[src/rtl/pc_sequencer_pkg.sv]
`default_nettype none
// +--------------------------------------------------------------------+
// | pc_sequencer_pkg : op-code encodings for the program-counter seq.  |
// | rev 1.0                                                            |
// +--------------------------------------------------------------------+
package pc_sequencer_pkg;

  localparam int OP_W = 3;

  localparam logic [OP_W-1:0] OP_NOP      = 3'd0;
  localparam logic [OP_W-1:0] OP_INC      = 3'd1;
  localparam logic [OP_W-1:0] OP_LATCH_LO = 3'd2;
  localparam logic [OP_W-1:0] OP_JUMP     = 3'd3;
  localparam logic [OP_W-1:0] OP_BRANCH   = 3'd4;
  localparam logic [OP_W-1:0] OP_CALL     = 3'd5;
  localparam logic [OP_W-1:0] OP_RET      = 3'd6;
  localparam logic [OP_W-1:0] OP_RSVD     = 3'd7;

endpackage
`default_nettype wire

[src/rtl/pc_return_stack.sv]
`default_nettype none
// +--------------------------------------------------------------------+
// | pc_return_stack : LIFO of return addresses; drops illegal push/pop |
// | rev 1.0                                                            |
// +--------------------------------------------------------------------+
module pc_return_stack #(
  parameter int ADDR_W      = 16,
  parameter int STACK_DEPTH = 8
) (
  input  logic                               clk,
  input  logic                               reset,
  input  logic                               push,
  input  logic                               pop,
  input  logic [ADDR_W-1:0]                  push_data,
  output logic [ADDR_W-1:0]                  top,
  output logic [$clog2(STACK_DEPTH+1)-1:0]   depth,
  output logic                               full,
  output logic                               empty
);

  localparam int DEPTH_W = $clog2(STACK_DEPTH + 1);
  localparam int IDX_W   = (STACK_DEPTH > 1) ? $clog2(STACK_DEPTH) : 1;

  logic [ADDR_W-1:0]  mem_q [STACK_DEPTH];
  logic [DEPTH_W-1:0] depth_q;
  logic [DEPTH_W-1:0] depth_d;
  logic [IDX_W-1:0]   wr_idx;
  logic [IDX_W-1:0]   rd_idx;
  logic               do_push;
  logic               do_pop;

  always_comb begin
    full    = (depth_q == DEPTH_W'(STACK_DEPTH));
    empty   = (depth_q == '0);
    do_push = push && !full;
    do_pop  = pop && !empty;
    wr_idx  = IDX_W'(depth_q);
    rd_idx  = IDX_W'(depth_q - DEPTH_W'(1));
    depth_d = depth_q;
    if (do_push) begin
      depth_d = depth_q + DEPTH_W'(1);
    end else if (do_pop) begin
      depth_d = depth_q - DEPTH_W'(1);
    end
    // Top is only meaningful when non-empty; rd_idx wraps harmlessly otherwise.
    top   = mem_q[rd_idx];
    depth = depth_q;
  end

  always_ff @(posedge clk) begin
    if (reset) begin
      depth_q <= '0;
    end else begin
      depth_q <= depth_d;
    end
  end

  always_ff @(posedge clk) begin
    if (!reset && do_push) begin
      mem_q[wr_idx] <= push_data;
    end
  end

endmodule
`default_nettype wire

[src/rtl/pc_sequencer.sv]
`default_nettype none
// +--------------------------------------------------------------------+
// | pc_sequencer : byte-sliced program counter with call/return stack  |
// | rev 1.0                                                            |
// +--------------------------------------------------------------------+
module pc_sequencer
  import pc_sequencer_pkg::*;
#(
  parameter int                    DATA_W       = 8,
  parameter int                    STACK_DEPTH  = 8,
  parameter logic [2*DATA_W-1:0]   RESET_VECTOR = '0
) (
  input  logic                               clk,
  input  logic                               reset,
  input  logic [OP_W-1:0]                    op,
  input  logic [DATA_W-1:0]                  in,
  output logic [DATA_W-1:0]                  pc_low,
  output logic [DATA_W-1:0]                  pc_high,
  output logic [2*DATA_W-1:0]                pc,
  output logic [$clog2(STACK_DEPTH+1)-1:0]   stack_depth,
  output logic                               stack_empty,
  output logic                               stack_full,
  output logic                               stack_err
);

  localparam int ADDR_W = 2 * DATA_W;

  logic [ADDR_W-1:0] pc_q;
  logic [ADDR_W-1:0] pc_d;
  logic [DATA_W-1:0] staging_q;
  logic [DATA_W-1:0] staging_d;
  logic              err_q;
  logic              err_d;
  logic              push;
  logic              pop;
  logic [ADDR_W-1:0] pc_inc;
  logic [ADDR_W-1:0] branch_off;
  logic [ADDR_W-1:0] stk_top;
  logic              stk_full;
  logic              stk_empty;

  pc_return_stack #(
    .ADDR_W      (ADDR_W),
    .STACK_DEPTH (STACK_DEPTH)
  ) u_stack (
    .clk       (clk),
    .reset     (reset),
    .push      (push),
    .pop       (pop),
    .push_data (pc_inc),
    .top       (stk_top),
    .depth     (stack_depth),
    .full      (stk_full),
    .empty     (stk_empty)
  );

  always_comb begin
    pc_inc     = pc_q + ADDR_W'(1);
    branch_off = {{DATA_W{in[DATA_W-1]}}, in};
    pc_d       = pc_q;
    staging_d  = staging_q;
    err_d      = err_q;
    push       = 1'b0;
    pop        = 1'b0;
    case (op)
      OP_INC:      pc_d = pc_inc;
      OP_LATCH_LO: staging_d = in;
      OP_JUMP:     pc_d = {in, staging_q};
      OP_BRANCH:   pc_d = pc_inc + branch_off;
      OP_CALL: begin
        if (stk_full) begin
          err_d = 1'b1;
        end else begin
          push = 1'b1;
          pc_d = {in, staging_q};
        end
      end
      OP_RET: begin
        if (stk_empty) begin
          err_d = 1'b1;
        end else begin
          pop  = 1'b1;
          pc_d = stk_top;
        end
      end
      default: ;
    endcase
  end

  always_ff @(posedge clk) begin
    if (reset) begin
      pc_q      <= RESET_VECTOR;
      staging_q <= '0;
      err_q     <= 1'b0;
    end else begin
      pc_q      <= pc_d;
      staging_q <= staging_d;
      err_q     <= err_d;
    end
  end

  assign pc          = pc_q;
  assign pc_low      = pc_q[DATA_W-1:0];
  assign pc_high     = pc_q[ADDR_W-1:DATA_W];
  assign stack_empty = stk_empty;
  assign stack_full  = stk_full;
  assign stack_err   = err_q;

endmodule
`default_nettype wire
[config.mk]
export PLATFORM = asap7
export DESIGN_NAME = pc_sequencer
export DESIGN_NICKNAME = d
export VERILOG_FILES = /design/src/rtl/pc_sequencer_pkg.sv /design/src/rtl/pc_return_stack.sv /design/src/rtl/pc_sequencer.sv
export SDC_FILE = /design/constraint.sdc
export NUM_CORES = 1
export LEC_CHECK = 0
export ABC_AREA = 1
export BUFFER_PORTS_ARGS = -buffer_cell BUFx4_ASAP7_75t_R
export CORE_ASPECT_RATIO = 0.5
export CORE_UTILIZATION = 30
export CORNER = WC
export DETAILED_ROUTE_END_ITERATION = 12
export SYNTH_ARGS = -nofsm -noshare
export SYNTH_HDL_FRONTEND = slang
export SYNTH_HIERARCHICAL = 1
export SYNTH_MINIMUM_KEEP_SIZE = 0
export SYNTH_SLANG_ARGS = --single-unit
[constraint.sdc]
# times in ps, capacitances in fF
create_clock -name clk -period 1275 [get_ports clk]
set_input_delay 191.25 -clock clk [delete_from_list [all_inputs] [get_ports clk]]
set_output_delay 191.25 -clock clk [all_outputs]
set_load 1 [all_outputs]
# ---- Yosys cells after proc, flatten, opt, wreduce, memory -nomap -nowiden
# Memories as Yosys holds them, arrays and structs flattened.
# Index checks and enable logic that the tools add are counted.
dict set report classes {
  addsub 4
  eq_ne 11
  mux 14
  reduce_logical 12
}
# cell n
set ops {}
lappend ops {{$pmux W16 S5} 1}
lappend ops {{$mux W16} 2}
lappend ops {{$add A16 B1 Y16 const B} 1}
lappend ops {{$add A16 B16 Y16} 1}
lappend ops {{$eq A3 B3 Y1 const B} 3}
lappend ops {{$mux W1} 8}
lappend ops {{$mux W4} 2}
lappend ops {{$ne A2 B2 Y1 const B} 4}
lappend ops {{$eq A3 B2 Y1 const B} 2}
lappend ops {{$reduce_and A3 Y1} 2}
lappend ops {{$reduce_bool A5 Y1} 1}
lappend ops {{$add A4 B1 Y4 const B} 1}
lappend ops {{$eq A4 B4 Y1 const B} 1}
lappend ops {{$logic_not A4 Y1} 1}
lappend ops {{$reduce_bool A2 Y1} 2}
lappend ops {{$sub A4 B1 Y4 const B} 1}
lappend ops {{$eq A3 B1 Y1 const B} 1}
lappend ops {{$logic_and A1 B1 Y1} 3}
lappend ops {{$logic_not A1 Y1} 3}
lappend ops {{$pmux W1 S2} 1}
dict set report totals {
  regBits 29
  ramBits 128
  in_bits 13
  out_inout_bits 39
  word_cells 46
  memories 1
}
# name words width rd rd_clocked_by_memory_dff write_ports line
set memory_table {}
lappend memory_table {u_stack.mem_q 8 16 1 0 1 pc_return_stack.sv:24} ;# logic [ADDR_W-1:0] mem_q [STACK_DEPTH];

# ---- Depth between registers and ports, before layout
# Gate-level depths: netlist of the first run.
dict set report logic_depth {
  depth_word 7
  depth_mapped 17
  mapped_depth_nobuf 16
}

# ---- Hierarchy
# The synthesis of the first run kept the hierarchy.
# mod instances cells_per_inst area_per_inst_um2 seq_area_each_um2
set by_module_without_submodules {}
lappend by_module_without_submodules {pc_return_stack 1 823 100.587 38.491}
lappend by_module_without_submodules {pc_sequencer 1 419 46.743 7.290}

# ---- Worst setup path after synthesis of the first run
# OpenSTA, ideal clock, no wires.
dict set report synth_path {
  kind {register to register}
  start {reg u_stack.depth_q[0] (netlist: u_stack/depth[0])}
  end {mem u_stack.mem_q[3][0]}
  setup_ps 29.8
  arrival_time_ps 582.4
  t_required_ps 1245.2
  slack_ps 662.8
  stages_incl_launch_ff 14
  path_buffers 4
  synth_period_minus_slack_ps 612.2
  cell_sequence {DFFHQNx1 BUFx6f NAND2x2 BUFx12f BUFx2 NOR2x1 INVx1 AND2x2 INVx1 AOI21x1 NAND2x2 BUFx2 OR3x1 NAND2x1}
}
dict set report synth_via {
  elab_chain_len 7
  elab_cells_between_ends 8
  classes_between {eq/ne (1); mux (4); reduce/logical (3)}
}
# element line
set synth_rtl {}
lappend synth_rtl {{from (decl)} pc_return_stack.sv:25} ;# logic [DEPTH_W-1:0] depth_q;
lappend synth_rtl {{from (signal assigned)} pc_return_stack.sv:54} ;# depth_q <= depth_d;
lappend synth_rtl {{$eq A4 B4 Y1} pc_return_stack.sv:33} ;# full = (depth_q == DEPTH_W'(STACK_DEPTH));
lappend synth_rtl {{net stack_full} pc_sequencer.sv:22} ;# output logic stack_full,
lappend synth_rtl {{$mux W1} pc_sequencer.sv:71} ;# if (stk_full) begin
lappend synth_rtl {{$mux W1} pc_sequencer.sv:65} ;# case (op)
lappend synth_rtl {{net push} pc_sequencer.sv:34} ;# logic push;
lappend synth_rtl {{$logic_and A1 B1 Y1} pc_return_stack.sv:35} ;# do_push = push && !full;
lappend synth_rtl {{$logic_and A1 B1 Y1} pc_return_stack.sv:59} ;# if (!reset && do_push) begin
lappend synth_rtl {{$mux W1} pc_return_stack.sv:59}
lappend synth_rtl {{$mux W1 (implied by the code)} pc_return_stack.sv:60} ;# mem_q[wr_idx] <= push_data;
lappend synth_rtl {{to (decl)} pc_return_stack.sv:24}
# The timed path passes the listed nets, and every way through them passes these cells.

# ---- Worst setup path in the final report of the first run
dict set report layout_path {
  start {reg u_stack.depth_q[1] (netlist: u_stack/depth[1])}
  end {mem u_stack.mem_q[3][6]}
}
dict set report layout_via {
  elab_chain_len 7
  elab_cells_between_ends 8
  classes_between {eq/ne (1); mux (4); reduce/logical (3)}
}
# element line
set layout_rtl {}
lappend layout_rtl {{$eq A4 B4 Y1} pc_return_stack.sv:33}
lappend layout_rtl {{$mux W1} pc_sequencer.sv:71}
lappend layout_rtl {{$mux W1} pc_sequencer.sv:65}
lappend layout_rtl {{net push} pc_sequencer.sv:34}
lappend layout_rtl {{$logic_and A1 B1 Y1} pc_return_stack.sv:35}
lappend layout_rtl {{$logic_and A1 B1 Y1} pc_return_stack.sv:59}
lappend layout_rtl {{$mux W1} pc_return_stack.sv:59}
lappend layout_rtl {{$mux W1 (implied by the code)} pc_return_stack.sv:60}
# The timed path passes the listed nets, and every way through them passes these cells.

==> run summary, run 1 <==
Run status: completed
Library cells used by synthesis: 43
Total number of vias: 10,620
Remaining number of nets flagged by the antenna check after routing: 0
Max Fclk: 1106 MHz
Largest stage delay on the critical path: 189 ps
Critical path type: register to register
Mapped Area: 147.3 um^2
Top fanout value on the critical path: 62
Portion of synthesized cell area occupied by the leading cell type: 31.07%
Number of global-route vias before repair: 9,339
Clock Sink Count: 157
Arrival time at the worst endpoint: 1010 ps
RD Place Congestion: 0.5550
Number of buffers on the longest clock path: 2
Max Cap Viol: 0
Post-layout nets: 1,231
Clock H-tree levels: 4
Wire length reported by the detailed router: 3434 um
RSZ-0062 raised after global routing: false
Post-route M2 wirelength: 1496 um
Number of warnings issued by yosys: 33
Cell types with the largest area share after synthesis: DFFHQNx1 31%, OR3x1 8.9%, NAND2x1 8.3%
Number of buffers inserted for hold repair after clock tree synthesis: 0
Reg2Reg Launch Point: u_stack/depth[1]
Cell Count Post-Placement: 1,341
Detailed-route wire length per cell: 2.501 um
Switching Fraction: 30.75%
Min Clock Period, post-route: 904.0 ps
Startpoint of the worst setup timing path: u_stack/depth[1]
Clk Tree Root Cell: BUFx8
First-pass GRT wire length: 5196 um
Post-route clock period utilization: 70.90%
Worst hold path stage count: 1
Horizontal extent of the die: 33.34 um
Worst hold margin: 80.61 ps
Area of the placeable core: 481.2 um^2
Cell with the most instances after synthesis: DFFHQNx1
Post-CTS Setup Bufs: 0
Layout overhead on the synthesized area: 6.561%
# port buffers: 51
Headroom to the max-slew limit: 17.68%
I/O pins: 52
Worst-case reg-to-reg path depth: 11
Number of cells produced by synthesis: 1,242
Post-Place Setup Slack: 395.6 ps
Total of fill cells in the finished design: 2,205
Largest area contributor in the synthesized netlist: DFFHQNx1
Internal portion of total power: 276.9 uW
Cells along the critical path: NAND2x2 -> NOR2x1 -> INVx1 -> AND2x2 -> INVx1 -> AOI21x1 -> NAND2x2 -> INVx3 -> BUFx5 -> AO21x1 -> NAND2x1
Largest net degree at the start of global routing: 63
Leakage power of the design: 1.882 uW
Detail-routed via count per cell: 7.735
Insertion delay to the later sink of the worst-skew pair: 117 ps
Antenna cell count: 0
Count of instances resized after the clock tree is built: 0
Initial cell density of the core: 30.62%
Detailed Routing Iterations Pass 1: 4
Setup violations, final: 0
Max rail drop VDD: 1.148 mV
Clock input transition at the sequential cells of the worst setup and hold paths: 20 ps
Clock buffers created by TritonCTS: 17
Floorplan die height: 17.67 um
Area of the die: 589.1 um^2
Clock share of power: 35.1%
Critical path's slowest cell: DFFHQNx2
DRC: 0
Net count after synthesis: 1,256
Required time worst endpoint: 1381 ps
Critical Path Sink Type: register
Net switching power of the design: 123.8 uW
Critical path startpoint category: register
Final number of max-transition violations: 0
Measured slew at the worst slew-check pin: 263.4 ps
Worst Slack Setup Final: 371.0 ps
Most common flop cell mapped by yosys: DFFHQNx1
Post-layout instance count excluding filler cells: 1,373
Wire length on M4: 230 um
Aggregate global routing overflow: 0
Gate power share: 26.2%
Class of the worst hold path: register to register
CTS tree: done
Pwr dens: 2564 nW/um^2
Detail Placement HPWL: 2350 um
Global-route usage over all layers: 6.950%
Detailed Route Iter0 Violations: 220
Startpoint of the tightest hold check path: stack_err
Count of standard-cell rows: 57
Power share of the sequential group: 38.7%
Synthesis-stage register bit count: 157
Final setup TNS: 0 ps
Fraction of synthesis flops using an asynchronous set or reset pin: 0%
Amount of wire on M3 after detailed routing: 1658 um
Most common library cells after synthesis: 157 x DFFHQNx1, 150 x OR3x1, 139 x NAND2x1, 112 x INVx1, 104 x AO21x1
Final Hold Vio Count: 0
Fraction of final layout cells with drive strength greater than 1: 20.89%
Sequential-to-total area share from yosys stat: 31.07%
Post-route core utilization: 32.63%
Clock Skew: 10.83 ps
Syn Area/Cell: 0.1186 um^2
critical path, delay by kind of cell (launching register included):
kind	cells	cell delay (ps)
flip-flops	1	189
AND/OR/NAND/NOR	5	365
buffers and inverters	4	214
AO/OA/AOI/OAI	2	93
final timing paths:
| kind | to | slack, ps |
|---|---|---|
| min reg2reg | stack_err | 81 |
| max | u_stack/mem_q[3][6] | 371 |
| max reg2reg | u_stack/mem_q[3][6] | 371 |
| min | stack_err | 81 |
flip-flops by register name (all words and copies together), names as in the netlist:
| signal | flops |
|---|---|
| pc | 16 |
| stack_err | 1 |
| staging_q | 8 |
| u_stack/depth | 4 |
| u_stack/mem_q | 128 |
stage by stage:
| step | power [uW] | instance area (um^2) |
|---|---|---|
| finish | 402.5 | 157.0 |
| global route | 414.3 | 157.0 |
| CTS | 403.6 | 157.0 |
| detailed placement | 264.4 | 149.1 |
| global placement | 264.0 | 149.1 |
| floorplan | 248.4 | 147.3 |
layer usage:
metal  vias up  share of wire (%)  global-route usage, %
M1        4137                  -                      -
M2        5953                 44                  17.30
M3         466                 48                  13.58
M4          64                6.7                  1.699
M5           0                1.4                  1.205
M6           0                  0                      0
M7           -                  0                      0
power by group through the flow:
| stage | clock [uW] | sequential [uW] | combinational [uW] |
|---|---|---|---|
| floorplan | 0 | 156 | 92.1 |
| global placement | 0 | 159 | 105 |
| detailed placement | 0 | 159 | 105 |
| CTS | 142 | 156 | 105 |
| global route | 147 | 157 | 111 |
| finish | 141 | 156 | 106 |
cell type report:
type	instances	area, um^2	area share (%)
clock buffer	25	6.590	4.198
timing repair buffer	63	6.138	3.910
inverter	133	6.153	3.919
multi-input combinational	845	86.77	55.27
sequential	157	45.82	29.19
clock inverter	7	1.356	0.8637
tap	143	4.170	2.656
placed cells by master (no fill, tap or decap), types with 12 or more instances in the layout:
cell / Yosys / routed
INVx1: 112 / 112
INVx2: 20 / 19
NAND2x2: 12 / 12
OR3x1: 150 / 150
NOR2x1: 73 / 73
OAI22x1: 16 / 16
NAND2x1: 139 / 139
AO21x1: 104 / 104
XOR2x2: 15 / 15
OA21x2: 62 / 62
DFFHQNx1: 157 / 154
AND3x1: 38 / 38
AOI21x1: 28 / 28
AND2x2: 15 / 15
AO22x1: 17 / 17
OA211x2: 13 / 13
OAI21x1: 75 / 75
AND4x1: 17 / 17
BUFx16f: 0 / 16
NAND3x1: 15 / 15
BUFx4: 2 / 51
cells by family (layout without fill, tap and decap cells):
kind of cell,after synthesis,after routing,share of synthesized area [%]
flops,157,157,31.07
simple gates,481,481,30.81
xor+xnor,16,16,1.742
fa+ha+maj,2,2,0.2276
compound gates,346,346,26.12
buf+inv,240,228,10.03
Power figures use the tool's default switching activity.
==> run 2: changes to the inputs <==
- clock period: 1275 -> 870 ps (I/O delays scaled with it)
==> run 2 against run 1 <==
Against the previous run: sequential power rose by 46%; via count grew 2.2%; design area rose by 0.52%; worst hold slack got worse by 4.4 ps; sequential share of layout area down 0.15 points; power grew 50%; combinational power increased by 46%; critical path type is now register to output pin.
==> run summary, run 2 (synthesized netlist as in run 1, its figures left out) <==
Post-layout nets: 1,239
CTS tree: done
Number of global-route vias before repair: 9,355
Final setup TNS: 0 ps
Detailed Route Iter0 Violations: 272
Remaining number of nets flagged by the antenna check after routing: 0
Post-CTS Setup Bufs: 0
Most flop-heavy register: u_stack/mem_q
Max Fclk: 1372 MHz
Leading cell type in the layout, fill and taps excluded: DFFHQNx1
Class of the worst hold path: primary input to register
Floorplan die height: 17.67 um
Count of standard-cell rows: 57
Aggregate global routing overflow: 0
Critical Path Sink Type: output pin
Area of the die: 589.1 um^2
Wire length on M4: 253 um
Critical path type: register to output pin
Number of buffers inserted for hold repair after clock tree synthesis: 0
Clock Skew: 8.981 ps
Detail-routed via count per cell: 7.859
Final number of max-transition violations: 0
Post-route core utilization: 32.80%
# port buffers: 51
Measured slew at the worst slew-check pin: 223.4 ps
First-pass GRT wire length: 5305 um
Cells along the critical path: BUFx2 -> INVx2 -> BUFx2 -> BUFx4
Largest net degree at the start of global routing: 81
Max Cap Viol: 0
Insertion delay to the later sink of the worst-skew pair: 115 ps
Clock H-tree levels: 4
Post-route M2 wirelength: 1590 um
RD Place Congestion: 0.5456
Global-route usage over all layers: 7.095%
Clk Tree Root Cell: BUFx8
Antenna cell count: 0
Initial cell density of the core: 30.62%
Max rail drop VDD: 1.720 mV
Post-Place Setup Slack: 167.2 ps
Clock buffers created by TritonCTS: 17
I/O pins: 52
Layout overhead on the synthesized area: 7.115%
Critical path startpoint category: register
Amount of wire on M3 after detailed routing: 1615 um
Run status: completed
Wire length reported by the detailed router: 3519 um
Setup violations, final: 0
Area of the placeable core: 481.2 um^2
Critical path's slowest cell: DFFHQNx2
Headroom to the max-slew limit: 30.19%
Leakage power of the design: 1.913 uW
Required time worst endpoint: 740 ps
Detailed Routing Iterations Pass 1: 4
Min Clock Period, post-route: 728.9 ps
Final Hold Vio Count: 0
Arrival time at the worst endpoint: 598 ps
Post-route clock period utilization: 83.78%
Number of buffers on the longest clock path: 2
RSZ-0062 raised after global routing: false
Flip-flop count of the largest register after layout: 128
Horizontal extent of the die: 33.34 um
Power Total: 603.6 uW
Largest stage delay on the critical path: 125 ps
Pwr dens: 3825 nW/um^2
Detailed-route wire length per cell: 2.548 um
Worst Slack Setup Final: 141.1 ps
Clock input transition at the sequential cells of the worst setup and hold paths: 20 ps
Fraction of final layout cells with drive strength greater than 1: 21.41%
Critical path's most frequent cell: BUFx2
DRC: 0
Clock Sink Count: 157
Most frequent cells in the layout: 154 x DFFHQNx1, 150 x OR3x1, 139 x NAND2x1, 112 x INVx1, 104 x AO21x1
Detail Placement HPWL: 2473 um
Top fanout value on the critical path: 37
Count of instances resized after the clock tree is built: 0
Total number of vias: 10,850
-- run 2: where the power goes --
part           switching (uW)  internal (uW)
logic                    87.3           66.9
registers                16.7            211
clock network            78.1            142
-- run 2: metal layers --
layer / vias up / part of all wire (%) / global-route usage [%]
M2: 6062 / 45 / 18.62
M5: 0 / 1.7 / 1.422
M7: - / 0 / 0
M6: 0 / 0 / 0
M3: 571 / 46 / 13.21
M4: 67 / 7.2 / 1.368
M1: 4153 / - / -
-- run 2: critical path: cells and delay by family (launching register included) --
| family | cells | cell delay [ps] |
|---|---|---|
| buffers and inverters | 4 | 337 |
| DFF | 1 | 125 |
-- run 2: final timing paths --
kind	slack [ps]	endpoint	cells past startpoint	from
max	141	stack_depth[0]	4	u_stack/depth[0]
min	76	u_stack/depth[2]	2	reset
max reg2reg	152	u_stack/mem_q[5][10]	7	u_stack/depth[0]
min reg2reg	83	stack_err	1	stack_err
-- run 2: per-stage QoR --
stage | hold WS [ps] | std cells | area, um^2
after global routing | 74.33 | 1381 | 157.8
after global placement | 83.19 | 1349 | 149.7
after CTS | 72.40 | 1381 | 157.8
final | 76.22 | 1381 | 157.8
after detailed placement | 82.97 | 1349 | 149.7
after floorplan | 76.87 | 1242 | 147.3
-- run 2: layout make-up --
class,count,area (um^2)
Fill cell,2203,323.4
Multi-Input combinational cell,845,86.77
Sequential cell,157,45.82
Clock buffer,23,7.100
Timing Repair Buffer,71,6.809
Inverter,133,6.153
Tap cell,143,4.170
Clock inverter,9,0.9914
==> run 3: changes to the inputs <==
- ABC_AREA: 1 -> 0
- clock period: 870 -> 740 ps (I/O delays scaled with it)
==> run 3 against run 2 <==
Against the previous run: count of clock-buffer cells in the layout grew 2; worst hold slack worse by 33 ps; power grew 2.0%; register-to-register slack lost 140 ps; combinational power is 23% lower; critical endpoint is now pc[9]; largest power group is now the clock network; highest routed layer unchanged.
==> run summary, run 3 <==
DRC: 0
Min Clock Period, post-route: 728.1 ps
Largest net degree at the start of global routing: 72
Detail Placement HPWL: 2163 um
Detailed-route wire length per cell: 2.483 um
Post-layout instance area: 149.6 um^2
Most flop-heavy register: u_stack/mem_q
Gate power share: 19.4%
Global-route usage over all layers: 6.978%
Pwr dens: 4114 nW/um^2
Post-layout nets: 1,152
Detailed Routing Iterations Pass 1: 4
Internal portion of total power: 453.5 uW
Wire length reported by the detailed router: 3198 um
CTS tree: done
Clock input transition at the sequential cells of the worst setup and hold paths: 20 ps
Worst-case reg-to-reg path depth: 13
Post-route clock period utilization: 98.39%
Run status: completed
Final number of max-transition violations: 0
Layout overhead on the synthesized area: 9.683%
Max Fclk: 1373 MHz
Horizontal extent of the die: 32.16 um
Syn Area/Cell: 0.1213 um^2
Synthesis-stage register bit count: 157
Power share of the sequential group: 38.2%
Library cells used by synthesis: 44
Clock Sink Count: 157
Instance area at placement: 140.7 um^2
Number of global-route vias before repair: 8,916
Leading cell type in the layout, fill and taps excluded: DFFHQNx1
Class of the worst hold path: primary input to register
Mapped Area: 136.4 um^2
Measured slew at the worst slew-check pin: 247.6 ps
Antenna cell count: 0
Critical path startpoint category: register
Switching Fraction: 26.01%
Clock share of power: 42.4%
Remaining number of nets flagged by the antenna check after routing: 0
Most common flop cell mapped by yosys: DFFHQNx1
Sequential-to-total area share from yosys stat: 33.56%
Most frequent cells in the layout: 155 x DFFHQNx1, 145 x NAND2x1, 132 x OA21x2, 96 x AO21x1, 92 x INVx1
First-pass GRT wire length: 4842 um
RD Place Congestion: 0.5621
Worst hold path stage count: 2
Area of the placeable core: 446.7 um^2
Net switching power of the design: 160.1 uW
Total of fill cells in the finished design: 2,025
Clock H-tree levels: 4
Max rail drop VDD: 2.250 mV
Setup violations, final: 0
Clk Tree Root Cell: BUFx8
Clock buffers created by TritonCTS: 17
Flip-flop count of the largest register after layout: 128
Headroom to the max-slew limit: 22.64%
# port buffers: 51
Fraction of final layout cells with drive strength greater than 1: 38.09%
Area of the die: 549.2 um^2
Largest area contributor in the synthesized netlist: DFFHQNx1
Clock Skew: 9.957 ps
Insertion delay to the later sink of the worst-skew pair: 114 ps
Total number of vias: 10,060
Critical Path Sink Type: register
Final Hold Vio Count: 0
Max Cap Viol: 0
Initial cell density of the core: 30.54%
Cell with the most instances after synthesis: DFFHQNx1
Number of buffers inserted for hold repair after clock tree synthesis: 0
Net count after synthesis: 1,139
Number of warnings issued by yosys: 33
Fraction of synthesis flops using an asynchronous set or reset pin: 0%
Critical path type: register to register
Most common library cells after synthesis: 157 x DFFHQNx1, 145 x NAND2x1, 132 x OA21x2, 96 x AO21x1, 94 x INVx1
Required time worst endpoint: 830 ps
Top fanout value on the critical path: 6
Detail-routed via count per cell: 7.812
Power Total: 615.6 uW
Leakage power of the design: 2.069 uW
Cell types with the largest area share after synthesis: DFFHQNx1 34%, OA21x2 9.9%, NAND2x1 9.3%
Floorplan die height: 17.08 um
Arrival time at the worst endpoint: 818 ps
Final setup TNS: 0 ps
Portion of synthesized cell area occupied by the leading cell type: 33.56%
Count of standard-cell rows: 55
Detailed Route Iter0 Violations: 269
Aggregate global routing overflow: 0
I/O pins: 52
Number of buffers on the longest clock path: 2
Number of cells produced by synthesis: 1,125
-- run 3: changes by cell type in the layout (fill, tap and decap cells not counted), moves of 23 or more --
cell     delta
OA21x2     +70
OR2x2      +30
OR3x1     -110
BUFx2      +23
OA211x2    +60
OAI21x1    -53
XNOR2x2    +26
-- run 3: metrics by stage --
step	utilization (%)	instances	worst slack, ps	hold WS (ps)
5_1_grt	33.50	1288	-0.8877	42.88
2_1_floorplan	-	1125	-41.35	95.26
6_report	33.50	1288	11.92	43.70
3_3_place_gp	31.49	1250	0.5150	97.08
3_5_place_dp	31.49	1250	-4.419	97.11
4_1_cts	33.36	1281	2.627	41.41
-- run 3: cells by family after synthesis --
group,share of synthesized area [%]
AO/OA/AOI/OAI,29.14
XOR/XNOR,4.157
adder cells (fa/ha/maj),0.1496
buffers and inverters,9.661
flip-flops,33.56
AND/OR/NAND/NOR,23.33
-- run 3: area by class of cell --
cell class / count / area, um^2 / share of cell area [%]
multi-input cells: 760 / 77.49 / 51.79
flip-flops and latches: 157 / 45.82 / 30.62
repair buffers: 102 / 9.390 / 6.275
clock buffers: 25 / 7.275 / 4.862
inverters: 100 / 4.564 / 3.050
well taps: 138 / 4.024 / 2.689
clock inverters: 6 / 1.064 / 0.7113
-- run 3: worst paths after layout --
kind / from / end / slack (ps)
max reg2reg: pc[0] / pc[9] / 12
min reg2reg: u_stack/mem_q[6][9] / u_stack/mem_q[6][9] / 98
min: reset / pc[7] / 44
max: pc[0] / pc[9] / 12
-- run 3: routing by layer --
layer	GRT usage (%)	vias to the layer above	wire length [um]
M6	0	0	0
M3	14.10	605	1535
M2	16.60	5541	1316
M5	1.414	0	77
M7	0	-	0
M4	1.703	76	269
M1	-	3840	-
-- run 3: power groups by stage --
stage               logic [uW]  registers (uW)  clock network [uW]
floorplan                 98.1             239                   0
global placement           117             240                   0
detailed placement         118             241                   0
CTS                        119             235                 263
global route               125             236                 269
finish                     120             235                 261
-- run 3: what timing repair did --
| item | 4_1_cts | 5_1_grt |
|---|---|---|
| hold endpoints to repair | 0 | 0 |
| setup buffers | 0 | 7 |
| endpoints found under the setup margin | 0 | 8 |
| resized for setup | 0 | 3 |
-- run 3: worst max-delay path, stage by stage (launching register included) --
cell and delay [ps]:
DFFHQNx1 103, INVx4 22, OA21x2 38, OA211x2 44
FAx1 66, AND3x1 48, OR4x1 57, OA211x2 57
OR3x2 67, AND4x1 35, OA21x2 36, OR5x1 70
AO221x1 46, INVx1 15
